$ cat src/rtl/iddrx4_align_pkg.sv
// Shared types and sizing for the x4 DDR gearbox word-alignment controller.
package iddrx4_align_pkg;

   // Default training word; all eight rotations of it are distinct.
   localparam logic [7:0] DEFAULT_PATTERN = 8'h1E;

   // Counter widths sized to the legal parameter ranges.
   localparam int unsigned SETTLE_W = 4;   // SETTLE_CYC 1..15
   localparam int unsigned MATCH_W  = 8;   // MATCH_CNT 1..255
   localparam int unsigned SLIP_W   = 4;   // MAX_SLIPS 1..15, SLIP_CNT saturates at 15
   localparam int unsigned ERR_W    = 4;   // post-lock consecutive error count

   typedef enum logic [2:0] {
      ST_IDLE,
      ST_SETTLE,
      ST_CHECK,
      ST_SLIP,
      ST_LOCKED,
      ST_FAILED
   } state_t;

endpackage

$ cat src/rtl/iddrx4_align_cmp.sv
// Registered training-word compare with consecutive match counter.
// Optional post-lock error counter enabled by `LOCK_MON_EN.
module iddrx4_align_cmp
   import iddrx4_align_pkg::*;
#(
   parameter logic [7:0]  PATTERN   = DEFAULT_PATTERN,
   parameter int unsigned MATCH_CNT = 8
`ifdef LOCK_MON_EN
   , parameter int unsigned ERR_LIMIT = 4
`endif
) (
   input  logic       clk,
   input  logic       rst,
   input  logic       clr,
   input  logic       en,
   input  logic [7:0] data,
   output logic       miss,
   output logic       hit
`ifdef LOCK_MON_EN
   , output logic     err_hit
`endif
);

   logic [MATCH_W-1:0] match_cnt_q, match_cnt_d;
   logic               miss_q, miss_d;
`ifdef LOCK_MON_EN
   logic [ERR_W-1:0]   err_cnt_q, err_cnt_d;
`endif

   // Next-value logic: a match extends the run, any mismatch restarts it.
   always_comb begin
      // NOTE: every comb output gets a default first so no path leaves it unassigned (no latch).
      match_cnt_d = match_cnt_q;
      miss_d      = miss_q;
`ifdef LOCK_MON_EN
      err_cnt_d   = err_cnt_q;
`endif
      if (clr) begin
         match_cnt_d = '0;
         miss_d      = 1'b0;
`ifdef LOCK_MON_EN
         err_cnt_d   = '0;
`endif
      end else if (en) begin
         if (data == PATTERN) begin
            if (match_cnt_q != '1) match_cnt_d = match_cnt_q + 1'b1;
            miss_d = 1'b0;
`ifdef LOCK_MON_EN
            err_cnt_d = '0;
`endif
         end else begin
            match_cnt_d = '0;
            miss_d      = 1'b1;
`ifdef LOCK_MON_EN
            if (err_cnt_q != '1) err_cnt_d = err_cnt_q + 1'b1;
`endif
         end
      end
   end

   // Counter and flag registers.
   always_ff @(posedge clk or posedge rst) begin
      // NOTE: sequential state uses non-blocking assignment so all flops update together.
      if (rst) begin
         match_cnt_q <= '0;
         miss_q      <= 1'b0;
`ifdef LOCK_MON_EN
         err_cnt_q   <= '0;
`endif
      end else begin
         match_cnt_q <= match_cnt_d;
         miss_q      <= miss_d;
`ifdef LOCK_MON_EN
         err_cnt_q   <= err_cnt_d;
`endif
      end
   end

   assign miss = miss_q;
   assign hit  = (match_cnt_q >= MATCH_W'(MATCH_CNT));
`ifdef LOCK_MON_EN
   assign err_hit = (err_cnt_q >= ERR_W'(ERR_LIMIT));
`endif

endmodule

$ cat src/rtl/iddrx4_align_ctrl.sv
// Word-alignment controller for one x4 DDR gearbox lane.
// Issues ALIGNWD slips until the training word is seen MATCH_CNT times in a row.
// Define `LOCK_MON_EN to keep monitoring RXDATA after lock and realign on errors.
module iddrx4_align_ctrl
   import iddrx4_align_pkg::*;
#(
   parameter logic [7:0]  PATTERN    = DEFAULT_PATTERN,
   parameter int unsigned SETTLE_CYC = 4,
   parameter int unsigned MATCH_CNT  = 8,
   parameter int unsigned MAX_SLIPS  = 8
`ifdef LOCK_MON_EN
   , parameter int unsigned ERR_LIMIT = 4
`endif
) (
   input  logic              SCLK,
   input  logic              RST,
   input  logic              START,
   input  logic [7:0]        RXDATA,
   output logic              ALIGNWD,
   output logic              BUSY,
   output logic              LOCKED,
   output logic              FAIL,
   output logic [SLIP_W-1:0] SLIP_CNT
);

   state_t              state_q, state_d;
   logic [SETTLE_W-1:0] settle_cnt_q, settle_cnt_d;
   logic [SLIP_W-1:0]   slip_cnt_q, slip_cnt_d;
   logic                alignwd_q, alignwd_d;
   logic                busy_q, busy_d;
   logic                locked_q, locked_d;
   logic                fail_q, fail_d;

   logic cmp_en, cmp_miss, cmp_hit;
`ifdef LOCK_MON_EN
   logic cmp_err_hit;
   assign cmp_en = (state_q == ST_CHECK) || (state_q == ST_LOCKED);
`else
   assign cmp_en = (state_q == ST_CHECK);
`endif

   iddrx4_align_cmp #(
      .PATTERN   (PATTERN),
      .MATCH_CNT (MATCH_CNT)
`ifdef LOCK_MON_EN
      , .ERR_LIMIT (ERR_LIMIT)
`endif
   ) u_cmp (
      .clk     (SCLK),
      .rst     (RST),
      .clr     (!cmp_en),
      .en      (cmp_en),
      .data    (RXDATA),
      .miss    (cmp_miss),
      .hit     (cmp_hit)
`ifdef LOCK_MON_EN
      , .err_hit (cmp_err_hit)
`endif
   );

   // State, counter and registered-output flops.
   always_ff @(posedge SCLK or posedge RST) begin
      if (RST) begin
         state_q      <= ST_IDLE;
         settle_cnt_q <= '0;
         slip_cnt_q   <= '0;
         alignwd_q    <= 1'b0;
         busy_q       <= 1'b0;
         locked_q     <= 1'b0;
         fail_q       <= 1'b0;
      end else begin
         state_q      <= state_d;
         settle_cnt_q <= settle_cnt_d;
         slip_cnt_q   <= slip_cnt_d;
         alignwd_q    <= alignwd_d;
         busy_q       <= busy_d;
         locked_q     <= locked_d;
         fail_q       <= fail_d;
      end
   end

   // Next-state and counter logic.
   always_comb begin
      state_d      = state_q;
      settle_cnt_d = settle_cnt_q;
      slip_cnt_d   = slip_cnt_q;
      unique case (state_q)
         ST_IDLE, ST_FAILED: begin
            if (START) begin
               state_d      = ST_SETTLE;
               settle_cnt_d = SETTLE_W'(SETTLE_CYC);
               slip_cnt_d   = '0;
            end
         end
         ST_SETTLE: begin
            settle_cnt_d = settle_cnt_q - 1'b1;
            if (settle_cnt_q <= SETTLE_W'(1)) state_d = ST_CHECK;
         end
         ST_CHECK: begin
            if (cmp_miss) begin
               if (slip_cnt_q < SLIP_W'(MAX_SLIPS)) begin
                  state_d = ST_SLIP;
                  if (slip_cnt_q != '1) slip_cnt_d = slip_cnt_q + 1'b1;
               end else begin
                  state_d = ST_FAILED;
               end
            end else if (cmp_hit) begin
               state_d = ST_LOCKED;
            end
         end
         ST_SLIP: begin
            state_d      = ST_SETTLE;
            settle_cnt_d = SETTLE_W'(SETTLE_CYC);
         end
         ST_LOCKED: begin
`ifdef LOCK_MON_EN
            if (START || cmp_err_hit) begin
`else
            if (START) begin
`endif
               state_d      = ST_SETTLE;
               settle_cnt_d = SETTLE_W'(SETTLE_CYC);
               slip_cnt_d   = '0;
            end
         end
         default: state_d = ST_IDLE;
      endcase
   end

   // Output decode from the next state so every output is a flop.
   always_comb begin
      alignwd_d = (state_d == ST_SLIP);
      busy_d    = (state_d == ST_SETTLE) || (state_d == ST_CHECK) || (state_d == ST_SLIP);
      locked_d  = (state_d == ST_LOCKED);
      fail_d    = (state_d == ST_FAILED);
   end

   assign ALIGNWD  = alignwd_q;
   assign BUSY     = busy_q;
   assign LOCKED   = locked_q;
   assign FAIL     = fail_q;
   assign SLIP_CNT = slip_cnt_q;

endmodule

$ cat config.mk
export PLATFORM = ihp-sg13g2
export DESIGN_NAME = iddrx4_align_ctrl
export DESIGN_NICKNAME = d
export VERILOG_FILES = /design/src/rtl/iddrx4_align_pkg.sv /design/src/rtl/iddrx4_align_cmp.sv /design/src/rtl/iddrx4_align_ctrl.sv
export SDC_FILE = /design/constraint.sdc
export NUM_CORES = 1
export LEC_CHECK = 0
export BUFFER_PORTS_ARGS = -buffer_cell sg13g2_buf_4
export CORE_MARGIN = 20
export CORE_UTILIZATION = 31
export CTS_BUF_LIST = sg13g2_buf_16
export CTS_CLUSTER_SIZE = 7
export DETAILED_ROUTE_END_ITERATION = 10
export PLACE_DENSITY_LB_ADDON = 0.2
export SLEW_MARGIN = 20
export SYNTH_ARGS = -nofsm -noshare
export SYNTH_HDL_FRONTEND = slang
export SYNTH_SLANG_ARGS = --single-unit
$ cat constraint.sdc
create_clock -name SCLK -period 1.1 [get_ports SCLK]
set_clock_uncertainty 0.15 [all_clocks]
set_input_delay 0.165 -clock SCLK [delete_from_list [all_inputs] [get_ports SCLK]]
set_output_delay 0.165 -clock SCLK [all_outputs]
set_load 0.005 [all_outputs]
==> reports/results.ini, run 1 <==
[run_status]
outcome=completed

[worst_setup_path]
cp-start-kind=register
crit_chain=nor2b_2 > buf_1 > a21oi_1 > a22oi_1 > a21o_1
cp_data_required_time_ns=0.97
critPathKind=register to register
crit_buf_inv=1
worst-path-max-fanout=4
endpoint_kind=register
critical-path-max-stage-delay_ns=0.20
arrival_ns=0.91
worst_path_dominant_cell_family=compound AO/OA/AOI/OAI gates
cp_slowest_cell=dfrbpq_1

[timing]
slew_headroom_pct=91.54
max_slew.worst_pin.slew_ns=0.2120
setup_viol=0
final_max_slew_viol_count=0
hold_viol=0
fmax_ghz=0.9543
hold_slack_ns=0.1038
fin_tns_setup_ns=0
fin_crit_sh_pct=95.26
fanout_violations=0
period_needed_ns=1.048
rsz0062_at_grt=yes

[finish]
num-nets-final=168
area.sequential_um2=1178
drive_gt1_share_pct=24.52
mostFrequentLayoutCell=dfrbpq_1
fin_util_pct=43.91
multi_input_area_um2=834.6
final_cell_mix=23 x dfrbpq_1, 19 x buf_4, 13 x nor2_1, 13 x buf_1, 9 x inv_1
finalNonFillerCells=155
num_antenna_cells=0
syn2layout_area_growth_pct=30.17
n_fill_cell=389

[grt]
grt_max_degree=9
gr-total-overflow=0
antenna_found_initial=0
busiest_layer=Metal2
use_metal4_pct=0
use_metal3_pct=6.210
grt_pass1_wl_um=5767
grt_pass1_vias=949
grt_usage_pct=3.583
grt_util_metal2_pct=8.360

[power_and_ir_drop]
power.leakage_nw=230.9
powerDensity_nw_per_um2=999.6
ir_worst_vdd_mv=5.471

[die]
die_w_um=121.9
rows=20
die_h_um=121.9
start_util_pct=33.74
die_area_um2=14870
ios=19
core_area_um2=6169
nWellTaps=0

[clocking]
cts_root_buffer=buf_16
clk_latency_ns=0.13
htreeDepth=2
clock_path_buffers=2
cts_buffers=5
clk_pin_slew_ns=0.02
cts_tree=done
clock-sinks=24

[logic_synthesis]
synthesis.nets=126
avgSynthCellArea_um2=18.10
synth_top_area_share_pct=56.50
yosysSeqAreaShare_pct=56.50
yosys.area.top_type=dfrbpq_1
ys_ff_latch=24
synth_cells=115
synthTopCellsByArea=dfrbpq_1 56%, nor2_1 4.5%, o21ai_1 3.5%
yosysUniqueCellTypes=26
synth_ff_type=dfrbpq_1
yosysWarningCount=1
syn_area_um2=2081

[routing]
via_per_inst=5.826
drtAntennaViolNets=0
dr.pass1.iters=4
drtIter0Drc=24
drc=0
wl_per_cell_um=23.19
vias=903
routed_wl_um=3594

[placed_design]
portBuffers=18
gp_congestion=0.5243
dp_cells=146
dp_hpwl_um=2852

[hold_path]
hp-class=primary input to register

[run]
drv_cap=0

## path summary, 6_finish.rpt
kind	slack (ns)	cells past startpoint	endpoint	from
worst max-delay path	0.05	5	BUSY	u_cmp.miss
worst min-delay path	0.10	3	u_cmp.miss	RXDATA[0]
worst max register to register	0.05	5	BUSY	u_cmp.miss
worst min register to register	0.17	2	settle_cnt_q[3]	settle_cnt_q[3]
max in group asynchronous	0.38	3	settle_cnt_q[0]	RST
min in group asynchronous	0.14	2	ALIGNWD	RST
## sequential cells by signal, summed over array words and instances (netlist names)
name / flops
ALIGNWD: 1
FAIL: 1
u_cmp.match_cnt_q: 8
SLIP_CNT: 4
LOCKED: 1
settle_cnt_q: 4
state_q: 3
BUSY: 1
u_cmp.miss: 1
## through the flow
step,cell area [µm²],worst slack (ns),power [mW]
3_5_place_dp,2422,-0.01058,1.804
2_1_floorplan,2081,0.09098,1.681
6_report,2709,0.05213,2.708
4_1_cts,2664,0.02125,2.723
3_3_place_gp,2422,0.03354,1.798
5_1_grt,2709,-0.02141,2.805
## cell usage after synthesis (3+ instances only)
| master | n |
|---|---|
| nor3_1 | 5 |
| nor4_2 | 3 |
| nand4_1 | 5 |
| inv_1 | 9 |
| o21ai_1 | 8 |
| dfrbpq_1 | 24 |
| a21oi_1 | 7 |
| nor2_1 | 13 |
| nand2b_1 | 3 |
| and2_1 | 3 |
| xor2_1 | 3 |
| nand2_1 | 6 |
| a21o_1 | 3 |
| nand3_1 | 4 |
## routing by layer
layer | wire, µm | share of wire (%)
Metal3 | 1659 | 46
Metal4 | 49 | 1.4
Metal5 | 0 | 0
Metal2 | 1885 | 52
## logic make-up (layout without fill, tap and decap cells)
kind of cell    after synthesis  count (layout)  synth area share, %
simple gates                 54              54                25.55
buf+inv                      10              50                3.487
flops                        24              24                56.50
compound gates               21              21                10.11
mux                           1               1               0.8719
xor+xnor                      5               5                3.487
## power by group
| part | internal [mW] | total, mW | switching [mW] |
|---|---|---|---|
| registers | 1.36 | 1.44 | 0.0831 |
| clock network | 0.661 | 0.907 | 0.246 |
| logic | 0.179 | 0.357 | 0.178 |
| total | 2.20 | 2.71 | 0.506 |
## worst register-to-register path: stages, from the launching register on
cell	delay, ns
dfrbpq_1	0.20
nor2b_2	0.12
buf_1	0.09
a21oi_1	0.05
a22oi_1	0.17
a21o_1	0.14
## repair_timing
item                                    4_1_cts  5_1_grt
setup buffers                                 1        3
endpoints found under the setup margin        2        7
hold buffers                                  0        0
pin swaps                                     1        2
resized for setup                             0        3
## area by class of cell
| type | count | share of cell area, % |
|---|---|---|
| Sequential cell | 24 | 43.47 |
| Timing Repair Buffer | 36 | 15.54 |
| Inverter | 9 | 1.808 |
| Multi-Input combinational cell | 81 | 30.81 |
| Clock buffer | 5 | 8.372 |
Power figures use the tool's default switching activity.
==> run 2: changes to the inputs <==
- CTS_BUF_LIST: sg13g2_buf_16 -> sg13g2_buf_8
- PLACE_DENSITY_LB_ADDON: 0.2 -> 0.25
==> run 2 against run 1 <==
Against the previous run:
- clock power shrank 41%
- die area is the same
- wire length shrank 0.67%
- global-route usage is essentially flat
- combinational power is essentially flat
- sequential power is essentially flat
- total power shrank 13%
==> reports/results.ini, run 2 (same netlist as run 1, synthesis figures left out) <==
[power_and_ir_drop]
p_total_mw=2.343
ir_worst_vdd_mv=5.112
powerDensity_nw_per_um2=906.6
power.leakage_nw=240.4

[clocking]
cts_tree=done
clock-sinks=24
cts_buffers=5
clk_pin_slew_ns=0.03
cts_root_buffer=buf_8
clk_latency_ns=0.14
htreeDepth=2
clock_path_buffers=2

[worst_setup_path]
ff2ff_path_depth=4
cp-start-kind=register
worst-path-max-fanout=4
critPathKind=register to register
cp_data_required_time_ns=0.97
arrival_ns=0.95
endpoint_kind=register

[routing]
drtIter0Drc=59
drtAntennaViolNets=0
routed_wl_um=3570
wl_metal4_um=46
drc=0
via_per_inst=6.084
dr.pass1.iters=4
metal2Wirelength_um=1844
wl_metal3_um=1658
vias=943
wl_per_cell_um=23.03

[timing]
hold_viol=0
setup_viol=0
fin_tns_setup_ns=0
fin_ws_ns=0.02527
slew_headroom_pct=90.47
period_needed_ns=1.075
fin_crit_sh_pct=97.70
rsz0062_at_grt=yes
final_max_slew_viol_count=0
max_slew.worst_pin.slew_ns=0.2390
fmax_ghz=0.9305
fanout_violations=0

[placed_design]
post-place-ws_ns=-0.02645
gp_congestion=0.5226
dp_hpwl_um=2712
portBuffers=18
placed_area_um2=2408
dp_cells=144

[finish]
mostFrequentLayoutCell=buf_4
finalNonFillerCells=155
syn2layout_area_growth_pct=24.15
final_cell_mix=18 x buf_4, 17 x dfrbpq_1, 16 x buf_1
top_register=u_cmp.match_cnt_q
final_cell_area_um2=2584
num_antenna_cells=0
largest_reg_flops=8
drive_gt1_share_pct=25.81
num-nets-final=168

[run]
drv_cap=0

[die]
ios=19
die_w_um=121.9
rows=20
core_area_um2=6169
die_area_um2=14870
nWellTaps=0
start_util_pct=33.74
die_h_um=121.9

[grt]
antenna_found_initial=0
grt_pass1_vias=968
grt_pass1_wl_um=5702
grt_usage_pct=3.611
gr-total-overflow=0
grt_max_degree=9

[run_status]
outcome=completed

[hold_path]
min_path_cells=3
hp-class=primary input to register

[run 2: layout make-up]
class | count | area [µm²]
sequential | 24 | 1188
clock buffer | 5 | 117.9
inverter | 9 | 48.99
fill | 370 | 3585
multi-input combinational | 81 | 832.8
timing repair buffer | 36 | 395.5
[run 2: report_power, final]
group	internal, mW	switching (mW)
registers	1.36	0.0822
clock network	0.335	0.204
logic	0.180	0.180
[run 2: worst max-delay path, cell delays in order (launching register included)]
cell	delay, ns
dfrbpq_1	0.21
nand4_1	0.20
o21ai_1	0.20
buf_1	0.11
nor2b_1	0.08
[run 2: layer usage]
metal / track usage (%) / part of all wire, %
Metal2: 8.653 / 52
Metal3: 6.086 / 46
Metal4: 0 / 1.3
Metal5: 0 / 0.59
[run 2: path summary, 6_finish.rpt]
check	start	end	slack (ns)
max in group asynchronous	RST	settle_cnt_q[1]	0.36
setup / recovery	u_cmp.match_cnt_q[1]	u_cmp.match_cnt_q[0]	0.03
hold reg to reg	u_cmp.match_cnt_q[5]	u_cmp.match_cnt_q[5]	0.16
min in group asynchronous	RST	u_cmp.miss	0.13
setup reg to reg	u_cmp.match_cnt_q[1]	u_cmp.match_cnt_q[0]	0.03
hold / removal	RXDATA[5]	u_cmp.miss	0.1
[run 2: what timing repair did]
action | CTS | global route
endpoints found under the setup margin | 0 | 11
resized for setup | 0 | 8
hold buffers | 0 | 0
setup buffers | 0 | 6
hold endpoints to repair | 0 | 0
[run 2: through the flow]
stage | hold slack, ns | util, %
finish | 0.09724 | 41.88
global placement | 0.1549 | 39.03
global route | 0.09554 | 41.88
CTS | 0.09153 | 40.94
detailed placement | 0.1586 | 39.03
floorplan | 0.1413 | -
